$ cat config.mk
export PLATFORM = ihp-sg13g2
export DESIGN_NAME = serial_to_parallel
export DESIGN_NICKNAME = d
export VERILOG_FILES = /design/src/rtl/serial_to_parallel_pkg.sv /design/src/rtl/serial_to_parallel_decode.sv /design/src/rtl/serial_to_parallel.sv
export SDC_FILE = /design/constraint.sdc
export NUM_CORES = 1
export LEC_CHECK = 0
export BUFFER_PORTS_ARGS = -buffer_cell sg13g2_buf_4
export CORE_MARGIN = 25
export CORE_UTILIZATION = 30
export CTS_CLUSTER_SIZE = 7
export DETAILED_ROUTE_END_ITERATION = 6
export SETUP_SLACK_MARGIN = 0.1
export SYNTH_ARGS = -nofsm -noshare
export SYNTH_HDL_FRONTEND = slang
export SYNTH_SLANG_ARGS = --single-unit
$ cat constraint.sdc
create_clock -name clk -period 3.1 [get_ports clk]
set_input_delay 0 -clock clk [delete_from_list [all_inputs] [get_ports clk]]
set_output_delay 0 -clock clk [all_outputs]
set_load 0.01 [all_outputs]
$ cat src/rtl/serial_to_parallel_pkg.sv
// serial_to_parallel_pkg
// Shared definitions for the serial Hamming(7,4) receive path:
//   - bit positions of the codeword fields inside hm[6:0]
//   - frame length
//   - receiver FSM state type
//   - syndrome helper
package serial_to_parallel_pkg;

  // Codeword layout: hm[6]..hm[0] = positions 1..7 = p1 p2 d1 p4 d2 d3 d4
  localparam int unsigned P1 = 6;
  localparam int unsigned P2 = 5;
  localparam int unsigned D1 = 4;
  localparam int unsigned P4 = 3;
  localparam int unsigned D2 = 2;
  localparam int unsigned D3 = 1;
  localparam int unsigned D4 = 0;

  localparam int unsigned FRAME_LEN = 7;

  typedef enum logic {
    SYNC = 1'b0,
    RUN  = 1'b1
  } rx_state_t;

  // Returns {s4, s2, s1}; a nonzero value is the 1-based erroneous position.
  function automatic logic [2:0] hamming74_syndrome(input logic [6:0] hm);
    logic s1, s2, s4;
    s1 = hm[P1] ^ hm[D1] ^ hm[D2] ^ hm[D4];
    s2 = hm[P2] ^ hm[D1] ^ hm[D3] ^ hm[D4];
    s4 = hm[P4] ^ hm[D2] ^ hm[D3] ^ hm[D4];
    return {s4, s2, s1};
  endfunction

endpackage

$ cat src/rtl/serial_to_parallel_decode.sv
// hamming74_decode
// Combinational Hamming(7,4) decoder.
// Optional feature macro: HAMMING_CORRECT_EN
//   defined   - the bit at the syndrome position is inverted before data
//               extraction (single-bit correction)
//   undefined - data is extracted from the raw codeword
// Ports:
//   hm       in  7 - codeword, hm[6] = position 1
//   syndrome out 3 - {s4, s2, s1}
//   err      out 1 - syndrome nonzero
//   data     out 4 - {d1, d2, d3, d4}
module hamming74_decode
  import serial_to_parallel_pkg::*;
(
  input  logic [6:0] hm,
  output logic [2:0] syndrome,
  output logic       err,
  output logic [3:0] data
);

  logic [6:0] cw;

  assign syndrome = hamming74_syndrome(hm);
  assign err      = |syndrome;

`ifdef HAMMING_CORRECT_EN
  logic [2:0] flip_idx;

  // Position p lives at hm[7-p]; syndrome 0 means nothing to flip.
  assign flip_idx = 3'(FRAME_LEN) - syndrome;

  always_comb begin
    cw = hm;
    if (err) begin
      cw[flip_idx] = ~hm[flip_idx];
    end
  end
`else
  assign cw = hm;
`endif

  assign data = {cw[D1], cw[D2], cw[D3], cw[D4]};

endmodule

$ cat src/rtl/serial_to_parallel.sv
// serial_to_parallel
// Receive-side deserializer + Hamming(7,4) decoder for the serial codeword
// link. Frames are 7 bits, hm[6] first, back to back.
// Optional feature macro: HAMMING_CORRECT_EN (single-bit correction of
// data_out; hm_in is always the raw codeword).
// Parameters:
//   ERR_CNT_W - width of the saturating error-frame counter
// Ports:
//   clk      in  1         - clock, rising edge
//   rst_n    in  1         - asynchronous active-low reset
//   chuan    in  1         - serial bit stream
//   align    in  1         - frame sync: chuan at this edge is hm[6]
//   hm_in    out 7         - last received codeword (uncorrected)
//   data_out out 4         - decoded {d1,d2,d3,d4}
//   syndrome out 3         - {s4,s2,s1} of last frame
//   err      out 1         - last frame had nonzero syndrome
//   valid    out 1         - one-cycle pulse when outputs update
//   err_cnt  out ERR_CNT_W - saturating count of erroneous frames
module serial_to_parallel
  import serial_to_parallel_pkg::*;
#(
  parameter int unsigned ERR_CNT_W = 8
) (
  input  logic                 clk,
  input  logic                 rst_n,
  input  logic                 chuan,
  input  logic                 align,
  output logic [6:0]           hm_in,
  output logic [3:0]           data_out,
  output logic [2:0]           syndrome,
  output logic                 err,
  output logic                 valid,
  output logic [ERR_CNT_W-1:0] err_cnt
);

  localparam logic [2:0] LAST_BIT = 3'(FRAME_LEN - 1);

  rx_state_t  state, state_nxt;
  logic [2:0] cnt, cnt_nxt;
  // Only the six bits preceding the current one are stored; the seventh
  // bit of a frame is taken straight from chuan at the completing edge.
  logic [5:0] shift, shift_nxt;
  logic       frame_done;

  logic [6:0] codeword;
  logic [2:0] dec_syndrome;
  logic       dec_err;
  logic [3:0] dec_data;

  assign codeword = {shift, chuan};

  hamming74_decode u_decode (
    .hm       (codeword),
    .syndrome (dec_syndrome),
    .err      (dec_err),
    .data     (dec_data)
  );

  always_ff @(posedge clk or negedge rst_n) begin
    if (!rst_n) begin
      state <= SYNC;
      cnt   <= '0;
      shift <= '0;
    end else begin
      state <= state_nxt;
      cnt   <= cnt_nxt;
      shift <= shift_nxt;
    end
  end

  // align overrides everything, including a frame completing on the same edge.
  always_comb begin
    state_nxt  = state;
    cnt_nxt    = cnt;
    shift_nxt  = shift;
    frame_done = 1'b0;
    if (align) begin
      state_nxt = RUN;
      cnt_nxt   = 3'd1;
      shift_nxt = {5'b0, chuan};
    end else begin
      case (state)
        SYNC: begin
          state_nxt = RUN;
          cnt_nxt   = '0;
        end
        RUN: begin
          shift_nxt = {shift[4:0], chuan};
          if (cnt == LAST_BIT) begin
            cnt_nxt    = '0;
            frame_done = 1'b1;
          end else begin
            cnt_nxt = cnt + 3'd1;
          end
        end
        default: begin
          state_nxt = SYNC;
          cnt_nxt   = '0;
        end
      endcase
    end
  end

  always_ff @(posedge clk or negedge rst_n) begin
    if (!rst_n) begin
      hm_in    <= '0;
      data_out <= '0;
      syndrome <= '0;
      err      <= 1'b0;
      valid    <= 1'b0;
      err_cnt  <= '0;
    end else begin
      valid <= frame_done;
      if (frame_done) begin
        hm_in    <= codeword;
        data_out <= dec_data;
        syndrome <= dec_syndrome;
        err      <= dec_err;
        if (dec_err && (err_cnt != '1)) begin
          err_cnt <= err_cnt + ERR_CNT_W'(1);
        end
      end
    end
  end

endmodule

# Word level (Yosys, flattened, before mapping)
# Index checks and enable logic that the tools add are counted.
# totals
ff_bits,34
output_inout_bits,24
# classes
n_addsub,2
n_eq_ne,2
mux,8
bitwise_logic,10
n_reduce_logical,4
# op_table
op,n
6-bit two-way mux,2
1-bit XOR,9
"8-bit by 1-bit adder with 8-bit output, second input constant",1
"8-bit != test, second input constant",1
3-bit two-way mux,2
3-bit one-hot mux with 2 select lines,1
"3-bit by 1-bit adder with 3-bit output, second input constant",1
"3-bit equality test, second input constant",1
1-bit two-way mux,3
3-bit OR reduction,1
2-bit AND reduction,1
2-bit nonzero test,1
1-bit logical AND,1
1-bit NOT,1

# Logic depth before layout (Yosys ltp)
# Gate-level depths: netlist of the first run.
# depth
word_depth,6
mapped_depth,6

# Hierarchy
# A second synthesis of the first run with hierarchy kept.
# hier_totals
hier_cells,120
area_unflattened_um2,2714.3
# by_module_without_submodules
mod,n_inst,cells_each,area_per_inst_um2
serial_to_parallel,1,107,2556.5
hamming74_decode,1,13,157.9

# Worst setup path after synthesis of the first run
# OpenSTA, ideal clock, no wires.
# synth_path
path_kind,reg-to-reg
from,reg shift[0]
to,reg err_cnt[6]
setup_ns,0.122
arrival_time_ns,0.964
setup_slack_ns,2.014
stages_incl_launch_ff,7
path_buffers,1
synth_period_minus_slack_ns,1.086
cell_sequence,dfrbpq_1 -> xnor2_1 -> nor3_1 -> o21ai_1 -> buf_2 -> and4_1 -> mux2_1
# synth_via
elab_chain_len,5
elab_cells_between_ends,7
# synth_lines
item,line_no,rtl
start: declaration,serial_to_parallel.sv:42,"logic [5:0] shift, shift_nxt;"
start signal: assignment,serial_to_parallel.sv:67,shift <= shift_nxt;
"1-bit XOR, on equally long branches (2 in a row)","serial_to_parallel_pkg.sv:29, serial_to_parallel_pkg.sv:30",
3-bit OR reduction (*),serial_to_parallel_decode.sv:24,assign err = |syndrome;
1-bit logical AND (*),serial_to_parallel.sv:119,if (dec_err && (err_cnt != '1)) begin
2-bit AND reduction (no source line) (*),n/a,
end signal: assignment,serial_to_parallel.sv:120,err_cnt <= err_cnt + ERR_CNT_W'(1);
end: declaration,serial_to_parallel.sv:33,output logic [ERR_CNT_W-1:0] err_cnt
# Every way passes the cells marked *; elsewhere a longest branch is shown, timed or not.
# A chain may end at the register's enable or synchronous reset.

# Worst setup path in the final report of the first run
# layout_path
from,reg state
to,reg err_cnt[2]
# layout_via
elab_chain_len,3
# layout_lines
item,line_no,rtl
start: declaration,serial_to_parallel.sv:38,"rx_state_t state, state_nxt;"
start signal: assignment,serial_to_parallel.sv:65,state <= state_nxt;
1-bit two-way mux,serial_to_parallel.sv:82,case (state)
1-bit two-way mux,serial_to_parallel.sv:77,if (align) begin
net frame_done,serial_to_parallel.sv:43,logic frame_done;
2-bit AND reduction (no source line),n/a,
# The timed path passes the listed nets, and every way through them passes these cells.

==> summary.md, run 1 <==
| Metric | Value |
|---|---|
| Post-synthesis sequential area ratio | 0.603 |
| Nets | 163 |
| Final Instance Area | 3010 µm² |
| Clock slew at reported path FFs | 0.04 ns |
| RSZ-0062 raised after global routing | no |
| Slew Limit Headroom | 0.852 |
| GRT Resource Usage Total | 0.0295 |
| Worst skew pair latency | 0.22 ns |
| Worst-path cell chain | nor2b_1 > nand3_1 > inv_2 > buf_1 > nand4_1 > xnor2_1 |
| PD cells | 253 nW/µm² |
| Most frequent cell after synthesis | dfrbpq_1 |
| Post-synth top area share | 0.603 |
| Worst setup EP type | flop |
| Buffers on Ports | 27 |
| Drt via density | 5.83 |
| Cell Area, Placed | 2820 µm² |
| Most used DFF post-synth | dfrbpq_1 |
| R2r setup slk | 1.69 ns |
| Synth warn | 1 |
| Max-fanout violation count | 0 |
| Vias | 927 |
| Place WS | 1.68 ns |
| Syn_area_per_cell | 20.5 µm² |
| Vias in the first global route | 950 |
| Syn Nets | 123 |
| Commonest cells in the netlist | dfrbpq_1, mux2_1, xnor2_1, nand2_1 |
| R2R cell count | 6 |
| Largest stage delay, worst path | 0.35 ns |
| Post-DP HPWL | 3240 µm |
| Worst Hold Endpoint | syndrome[1] |
| Setup TNS | 0 ns |
| GP Congestion | 0.510 |
| Initial DRC Count | 46 |
| Largest net degree at the start of global routing | 9 |
| # Taps | 0 |
| Number of synthesized register bits | 30 |
| Post-synth design cell area | 2440 µm² |
| Drt pass-1 iters | 4 |
| H-tree depth | 3 |
| Slowest stage cell, crit path | nand3_1 |
| Worst Hold Class | reg -> reg |
| Final worst path period need | 1.41 ns |
| Area Growth Syn to Fin | 23.5% |
| Outcome | finished clean |
| Worst VDD drop | 2180 µV |
| Clock root buffer | buf_4 |
| Critical Path RT | 3.19 ns |
| Die H | 140 µm |
| Die X | 140 µm |
| Clock skew | 0.00350 ns |
| Util after Layout | 0.388 |
| ANT cells | 0 |
| Lkg Pwr | 0.317 µW |
| Worst r2r dst | err_cnt[2] |
| Max-slew violations | 0 |
| Number of antenna violations at the first check in global routing | 0 |
| Crit path DAT | 1.50 ns |
| Largest cells by area after synthesis | dfrbpq_1, mux2_1, xnor2_1, nand2_1, a21oi_1 |
| Initial core utilization | 0.314 |
| First-pass GRT wire length | 6110 µm |
| MaxCap Viol Count | 0 |
| # Post-CTS Setup Buffers | 0 |
| Slew of the pin with the lowest slew margin | 0.371 ns |
| CTS tree | built |
| Final hold vios | 0 |
| Residual DRC | 0 |
| Drt total wl | 4010 µm |
| Hold path cells | 2 |
| WL per Instance | 25.2 µm |
| Period utilization | 0.454 |
| Total chip power | 762 µW |
| Setup crit start kind | flop |
| Top fanout value on the critical path | 8 |
| Post-synth top area cell | dfrbpq_1 |
| Filler instances | 476 |
| Share of layout cells above drive strength 1 | 0.233 |
| Row count | 23 |
| Post-CTS resize count | 0 |
| Die area | 19600 µm² |
| Placeable Area | 7760 µm² |
| Min-delay src | syndrome[1] |
| Grt ovf | 0 |
| Critical setup path kind | reg -> reg |
| Final ANT Viol Nets | 0 |
| Top Ports | 28 |
| Cell variety after synth | 22 |
| Final setup viols | 0 |
| Longest Clk Path Bufs | 2 |
| Fmax achieved | 0.711 GHz |
| Clock Sink Count | 30 |
| R2r startpoint | state |
| Total CTS buffers | 9 |
| Syn Inst Count | 119 |
| Hold_buf cts | 3 |
| Worst Slack Setup Final | 1.69 ns |
## power by group
group	internal, µW	switching, µW	total (µW)
Clock	108	87.2	195
Combinational	16.1	16.9	33.1
Sequential	529	4.56	534
## critical path: cells and delay by family (launching register included)
kind,cells,cell delay [ns]
AND/OR/NAND/NOR,3,0.68
buffers and inverters,2,0.24
flip-flops,1,0.23
XOR/XNOR,1,0.14
## layer usage
metal	track usage	part of all wire	wire, µm
Metal3	0.0481	0.45	1800
Metal4	0	0.014	57
Metal5	0	0	0
Metal2	0.0728	0.54	2150
## metrics by stage
stage | hold slack, ns | instances
detailed placement | 0.159 | 145
global route | 0.309 | 159
floorplan | 0.0527 | 119
CTS | 0.290 | 159
global placement | 0.162 | 145
finish | 0.284 | 159
## layout make-up
class / instances / area, µm² / area share
clock buffers: 9 / 131 / 0.0434
clock inverters: 2 / 10.9 / 0.00362
inverters: 2 / 12.7 / 0.00422
multi-input cells: 78 / 885 / 0.294
flip-flops and latches: 30 / 1470 / 0.489
tie cells: 1 / 7.26 / 0.00241
repair buffers: 37 / 492 / 0.163
## cell usage in the layout, fill, tap and decap left out, types with 2 or more instances in the layout
| master | count |
|---|---|
| nand4_1 | 4 |
| o21ai_1 | 5 |
| nand2_1 | 11 |
| dfrbpq_1 | 30 |
| a21oi_1 | 7 |
| mux2_1 | 12 |
| inv_1 | 3 |
| xnor2_1 | 12 |
| nand3_1 | 5 |
| nor2b_1 | 4 |
| and2_1 | 4 |
| buf_1 | 7 |
| and4_1 | 2 |
| nand2b_1 | 7 |
| buf_4 | 36 |
| dlygate4sd3_1 | 3 |
## sequential cells by signal, summed over array words and instances (netlist names)
register,count
err_cnt,8
hm_in,7
shift,6
cnt,3
syndrome,3
err,1
state,1
valid,1
## worst max-delay path by stage
stage / cells past startpoint / slack, ns / startpoint / end
after floorplan: 6 / 2.01 / shift[0] / err_cnt[6]
after global placement: 6 / 1.73 / state / err_cnt[1]
after detailed placement: 6 / 1.68 / state / err_cnt[2]
after CTS: 6 / 1.67 / state / err_cnt[2]
after global routing: 6 / 1.56 / state / err_cnt[2]
final: 6 / 1.69 / state / err_cnt[2]
## logic make-up (layout without fill, tap and decap cells)
family,Yosys count,count (layout),share of synthesized area
other,1,1,0.00298
xor gates and xnor gates,12,12,0.0715
muxes,12,12,0.0894
buffers and inverters,10,50,0.0305
AOI/OAI and AO/OA,13,13,0.0499
DFF,30,30,0.603
and+or+nand+nor,41,41,0.153
No activity file was read; power rests on OpenSTA's default activity.
==> run 2: changes to the inputs <==
Settings changed: ABC_AREA from default to 1.
Clock period 3.1 ns to 1.3 ns, I/O delays scaled along.
==> run 2 against run 1 <==
Setup slack worse by 1.5 ns. Sequential share of layout area down 2.9 points. Combinational power rose to 2.7 times the previous value. Largest cell class unchanged. Largest power group unchanged. Hold slack better by 0.018 ns. Critical path type is now in -> reg. Synthesized cell count up 25%. Highest routed layer unchanged. Power up 140%. Critical path depth up 4. Wire length up 9.6%. Die area up 3.1%.
==> summary.md, run 2 <==
| Metric | Value |
|---|---|
| Outcome | finished clean |
| Most used DFF post-synth | dfrbpq_1 |
| Post-synth design cell area | 2550 µm² |
| Clock root buffer | buf_4 |
| Longest Clk Path Bufs | 2 |
| GRT Resource Usage Total | 0.0332 |
| Synth warn | 1 |
| Syn Nets | 153 |
| Final ANT Viol Nets | 0 |
| Slew of the pin with the lowest slew margin | 0.268 ns |
| Nets | 205 |
| Part of the power in registers | 0.693 |
| Layout Cells excl Fill | 201 |
| Commonest cells in the netlist | dfrbpq_1, nand2_1, inv_1, nand3_1 |
| Clock slew at reported path FFs | 0.04 ns |
| Commonest non-fill, non-tap cell in the layout | buf_4 |
| Initial DRC Count | 46 |
| Number of synthesized register bits | 30 |
| Clock skew | 0.00375 ns |
| Drt pass-1 iters | 4 |
| Die area | 20200 µm² |
| Post-synth top area share | 0.575 |
| Total CTS buffers | 9 |
| PD cells | 575 nW/µm² |
| Largest stage delay, worst path | 0.36 ns |
| Drt total wl | 4400 µm |
| Clk network pwr share | 0.259 |
| Buf+Inv Stages, Crit Path | 4 |
| Area occupied by multi-input gates | 900 µm² |
| Largest cells by area after synthesis | dfrbpq_1, nand2_1, xnor2_1, nand3_1, inv_1 |
| Syn Inst Count | 149 |
| Internal power | 1560 µW |
| Max-slew violations | 0 |
| Switching pwr | 278 µW |
| Die H | 142 µm |
| Largest net degree at the start of global routing | 9 |
| Max reg flops | 8 |
| H-tree depth | 3 |
| Residual DRC | 0 |
| Worst Hold Class | reg -> reg |
| Worst Hold Endpoint | cnt[2] |
| Worst setup EP type | flop |
| Die X | 142 µm |
| GP Congestion | 0.498 |
| Worst r2r dst | err_cnt[1] |
| Cell Area, Placed | 2940 µm² |
| R2r startpoint | state |
| Critical Path RT | 1.40 ns |
| Buffers on Ports | 27 |
| First-pass GRT wire length | 7050 µm |
| Wire length on Metal2 | 2310 µm |
| Final setup viols | 0 |
| WL per Instance | 21.9 µm |
| Biggest register | err_cnt |
| Worst-path cell chain | dlygate4sd3_1 > buf_4 > inv_4 > nand2_2 > nor3_2 > nand3_1 > nand3_1 > buf_4 > nand3_1 > nand2_1 |
| Period utilization | 0.843 |
| Critical setup path kind | in -> reg |
| ANT cells | 0 |
| RSZ-0062 raised after global routing | no |
| Regs by FF count | err_cnt x8, hm_in x7, shift x6 |
| Clock Sink Count | 30 |
| Top Ports | 28 |
| Total placed cells including tap cells | 180 |
| Net Sw Frac | 0.151 |
| Vias in the first global route | 1151 |
| Post-synthesis sequential area ratio | 0.575 |
| Final hold vios | 0 |
| Area Growth Syn to Fin | 25.4% |
| Cell variety after synth | 20 |
| Max-fanout violation count | 0 |
| Grt ovf | 0 |
| Filler instances | 545 |
| Slew Limit Headroom | 0.893 |
| Hold path cells | 2 |
| Flip-flop and latch area | 1470 µm² |
| Gate power share | 0.048 |
| Top fanout value on the critical path | 8 |
| Slowest stage cell, crit path | dlygate4sd3_1 |
| Fmax achieved | 0.913 GHz |
| Number of antenna violations at the first check in global routing | 0 |
| CP most frequent cell | nand3_1 |
| Top delay family on crit path | buffers and inverters |
| Placeable Area | 8320 µm² |
| R2r setup slk | 0.23 ns |
| Setup crit start kind | input pin |
| Lkg Pwr | 0.333 µW |
| Vias | 1023 |
| Worst VDD drop | 3690 µV |
| Metal4 WL | 10 µm |
| Tightest hold margin | 0.302 ns |
| Min-delay src | cnt[2] |
| # Taps | 0 |
| Drt via density | 5.09 |
| Final Instance Area | 3200 µm² |
| Crit path DAT | 1.20 ns |
| Setup TNS | 0 ns |
| Post-DP HPWL | 3280 µm |
| Share of layout cells above drive strength 1 | 0.234 |
| MaxCap Viol Count | 0 |
| R2R cell count | 7 |
| CTS tree | built |
| Row count | 24 |
| Metal3 Wirelength | 2080 µm |
| Worst skew pair latency | 0.22 ns |
| Initial core utilization | 0.307 |
| Final worst path period need | 1.10 ns |
| Post-synth top area cell | dfrbpq_1 |
| Syn_area_per_cell | 17.1 µm² |
| Most frequent cells in the layout | buf_4, nand2_1, dfrbpq_1 |
## run 2: worst max path at each step
stage | start | endpoint | cells past startpoint
2_1_floorplan | err_cnt[0] | err_cnt[0] | 8
4_1_cts | cnt[1] | err_cnt[5] | 7
3_3_place_gp | err_cnt[0] | err_cnt[6] | 8
5_1_grt | cnt[1] | err_cnt[1] | 7
6_report | align | err_cnt[1] | 10
3_5_place_dp | err_cnt[0] | err_cnt[4] | 8
## run 2: layout make-up
class | instances | share of cell area
tie | 1 | 0.00227
inverter | 17 | 0.0306
multi-input combinational | 94 | 0.281
sequential | 30 | 0.459
clock inverter | 2 | 0.00340
timing repair buffer | 48 | 0.183
clock buffer | 9 | 0.0408
## run 2: power by group through the flow
stage	sequential, µW	combinational (µW)	clock [µW]
2_1_floorplan	1290	37.0	0
3_3_place_gp	1290	83.8	0
3_5_place_dp	1290	84.4	0
4_1_cts	1280	90.8	490
5_1_grt	1280	99.8	537
6_report	1280	88.4	476
## run 2: cell families (layout without fill, tap and decap cells)
| kind of cell | Yosys count | in the layout | synth area share |
|---|---|---|---|
| and+or+nand+nor | 59 | 59 | 0.190 |
| DFF | 30 | 30 | 0.575 |
| buffers and inverters | 24 | 76 | 0.0710 |
| AOI/OAI and AO/OA | 20 | 20 | 0.0739 |
| xor gates and xnor gates | 14 | 14 | 0.0795 |
| other | 1 | 1 | 0.00284 |
| muxes | 1 | 1 | 0.00710 |
## run 2: layer usage
metal,vias up,share of wire,track usage
Metal1,593,-,-
Metal2,428,0.53,0.0758
Metal3,2,0.47,0.0587
Metal4,0,0.0023,0
Metal5,-,0,0
## run 2: worst register-to-register path, stage delays in order (launching register included)
cell      delay [ns]
dfrbpq_1        0.20
nand2_2         0.07
nor3_2          0.17
nand3_1         0.14
nand3_1         0.11
buf_4           0.14
nand3_1         0.08
nand2_1         0.05
## run 2: stage by stage
| stage | power (µW) | worst slack [ns] | util |
|---|---|---|---|
| 2_1_floorplan | 1330 | 0.225 | - |
| 3_3_place_gp | 1370 | 0.0714 | 0.354 |
| 3_5_place_dp | 1370 | 0.0288 | 0.354 |
| 4_1_cts | 1860 | 0.142 | 0.380 |
| 5_1_grt | 1910 | 0.113 | 0.385 |
| 6_report | 1840 | 0.204 | 0.385 |
## run 2: what timing repair did
action                                  CTS  global route
pin swaps                                 1             6
endpoints found under the setup margin    7            11
endpoints found under the hold margin     4             0
resized for setup                         0             3
cloned                                    0             0
hold buffers                              3             0
setup buffers                             3             4
==> run 3: changes to the inputs <==
Clock period 1.3 ns to 1 ns, I/O delays scaled along.
==> run 3 against run 2 <==
Combinational power is 48% higher. Non-clock buffer count is 23 higher. Critical path depth is 2 lower. Die area stayed put. First-iteration DRC count is 30% lower. Sequential power is 30% higher. Final area is 10% higher. Global-route usage is 0.15 points higher. Clock skew is 0.0022 ns higher. Critical endpoint is now err_cnt[0]. Highest routed layer unchanged.
==> summary.md, run 3 (synthesis gave the netlist of run 2 again) <==
| Metric | Value |
|---|---|
| Most frequent cells in the layout | buf_4, buf_1, nand2_1 |
| Clock root buffer | buf_4 |
| GP Congestion | 0.499 |
| Row count | 24 |
| Initial core utilization | 0.307 |
| Lkg Pwr | 0.322 µW |
| Slew of the pin with the lowest slew margin | 0.252 ns |
| WL per Instance | 19.9 µm |
| PD cells | 703 nW/µm² |
| Vias | 1097 |
| Final hold vios | 0 |
| Share of layout cells above drive strength 1 | 0.297 |
| CP Capture Point | err_cnt[0] |
| R2r startpoint | state |
| Die area | 20200 µm² |
| Final worst path period need | 0.999 ns |
| Max-slew violations | 0 |
| Vias in the first global route | 1129 |
| Clock Sink Count | 30 |
| Worst Hold Class | in -> reg |
| Biggest register | err_cnt |
| ANT cells | 0 |
| Drt total wl | 4570 µm |
| Tightest hold margin | 0.0762 ns |
| Fmax achieved | 1.00 GHz |
| Crit path DAT | 1.10 ns |
| Final Instance Area | 3530 µm² |
| Clock slew at reported path FFs | 0.04 ns |
| Metal3 Wirelength | 2030 µm |
| Initial DRC Count | 32 |
| Worst setup path start | state |
| Area Growth Syn to Fin | 38.0% |
| Max reg flops | 8 |
| Final ANT Viol Nets | 0 |
| Slew Limit Headroom | 0.899 |
| Outcome | finished clean |
| Final setup viols | 0 |
| Residual DRC | 0 |
| Worst skew pair latency | 0.22 ns |
| Metal4 WL | 69 µm |
| Critical setup path kind | reg -> reg |
| # Taps | 0 |
| Nets | 228 |
| Buffers on Ports | 27 |
| Setup crit start kind | flop |
| Top fanout value on the critical path | 6 |
| R2R cell count | 8 |
| Top Ports | 28 |
| Drt via density | 4.79 |
| Worst r2r dst | err_cnt[0] |
| Placeable Area | 8320 µm² |
| Regs by FF count | err_cnt x8, hm_in x7, shift x6 |
| Cell Area, Placed | 3140 µm² |
| Drt pass-1 iters | 4 |
| Largest net degree at the start of global routing | 9 |
| Number of antenna violations at the first check in global routing | 0 |
| Wire length on Metal2 | 2470 µm |
| Total CTS buffers | 9 |
| Worst setup EP type | flop |
| Longest Clk Path Bufs | 2 |
| Post-DP HPWL | 3420 µm |
| Clock skew | 0.00599 ns |
| Max-fanout violation count | 0 |
| R2r setup slk | 0.001 ns |
| H-tree depth | 3 |
| GRT Resource Usage Total | 0.0347 |
| Die H | 142 µm |
| Die X | 142 µm |
| First-pass GRT wire length | 7340 µm |
| Util after Layout | 0.424 |
| RSZ-0062 raised after global routing | yes |
| CTS tree | built |
| Critical Path RT | 1.10 ns |
| Total chip power | 2480 µW |
| Worst VDD drop | 7470 µV |
| MaxCap Viol Count | 0 |
| Grt ovf | 0 |
| Period utilization | 0.999 |
run 3: stage by stage:
step                setup TNS, ns  setup WS [ns]  std cells
floorplan                  -0.229        -0.0335        149
global placement                0         0.0123        201
detailed placement         -0.146        -0.0264        201
CTS                             0        0.00157        225
global route               -0.849        -0.0973        229
finish                          0       0.000991        229
run 3: per-layer routing:
layer | part of all wire | vias up | track usage
Metal3 | 0.44 | 14 | 0.0557
Metal5 | 0 | - | 0
Metal1 | - | 648 | -
Metal4 | 0.015 | 0 | 0
Metal2 | 0.54 | 435 | 0.0865
run 3: worst min-delay path by stage:
stage,start,end,slack (ns),cells past startpoint
final,align,shift[0],0.08,4
after global routing,align,shift[5],0.08,4
after CTS,chuan,shift[0],0.0008,3
after detailed placement,align,cnt[0],0.17,3
after global placement,align,cnt[0],0.18,3
after floorplan,align,cnt[0],0.09,2
run 3: critical path: stages, from the launching register on:
cell      delay, ns
dfrbpq_2       0.19
nand2_2        0.05
nor3_2         0.13
buf_2          0.12
nand2_2        0.06
nand3_1        0.09
buf_2          0.12
nand3_1        0.08
nand2_1        0.04
run 3: final cells by class:
class	instances	area [µm²]
inverter	17	98.0
multi-input combinational	94	934
clock buffer	14	167
tie	1	7.26
timing repair buffer	71	826
sequential	30	1480
fill	517	4790
clock inverter	2	10.9
run 3: power by group:
group          internal, µW  total (µW)  switching (µW)
clock                   390         687             296
sequential             1640        1660            16.4
combinational          65.2         131            65.9
run 3: timing repair:
action / in CTS / in global routing
setup buffers: 6 / 3
setup endpoints to repair: 16 / 20
hold buffers: 2 / 1
pin swaps: 13 / 4
hold endpoints to repair: 4 / 1
resized for setup: 13 / 4
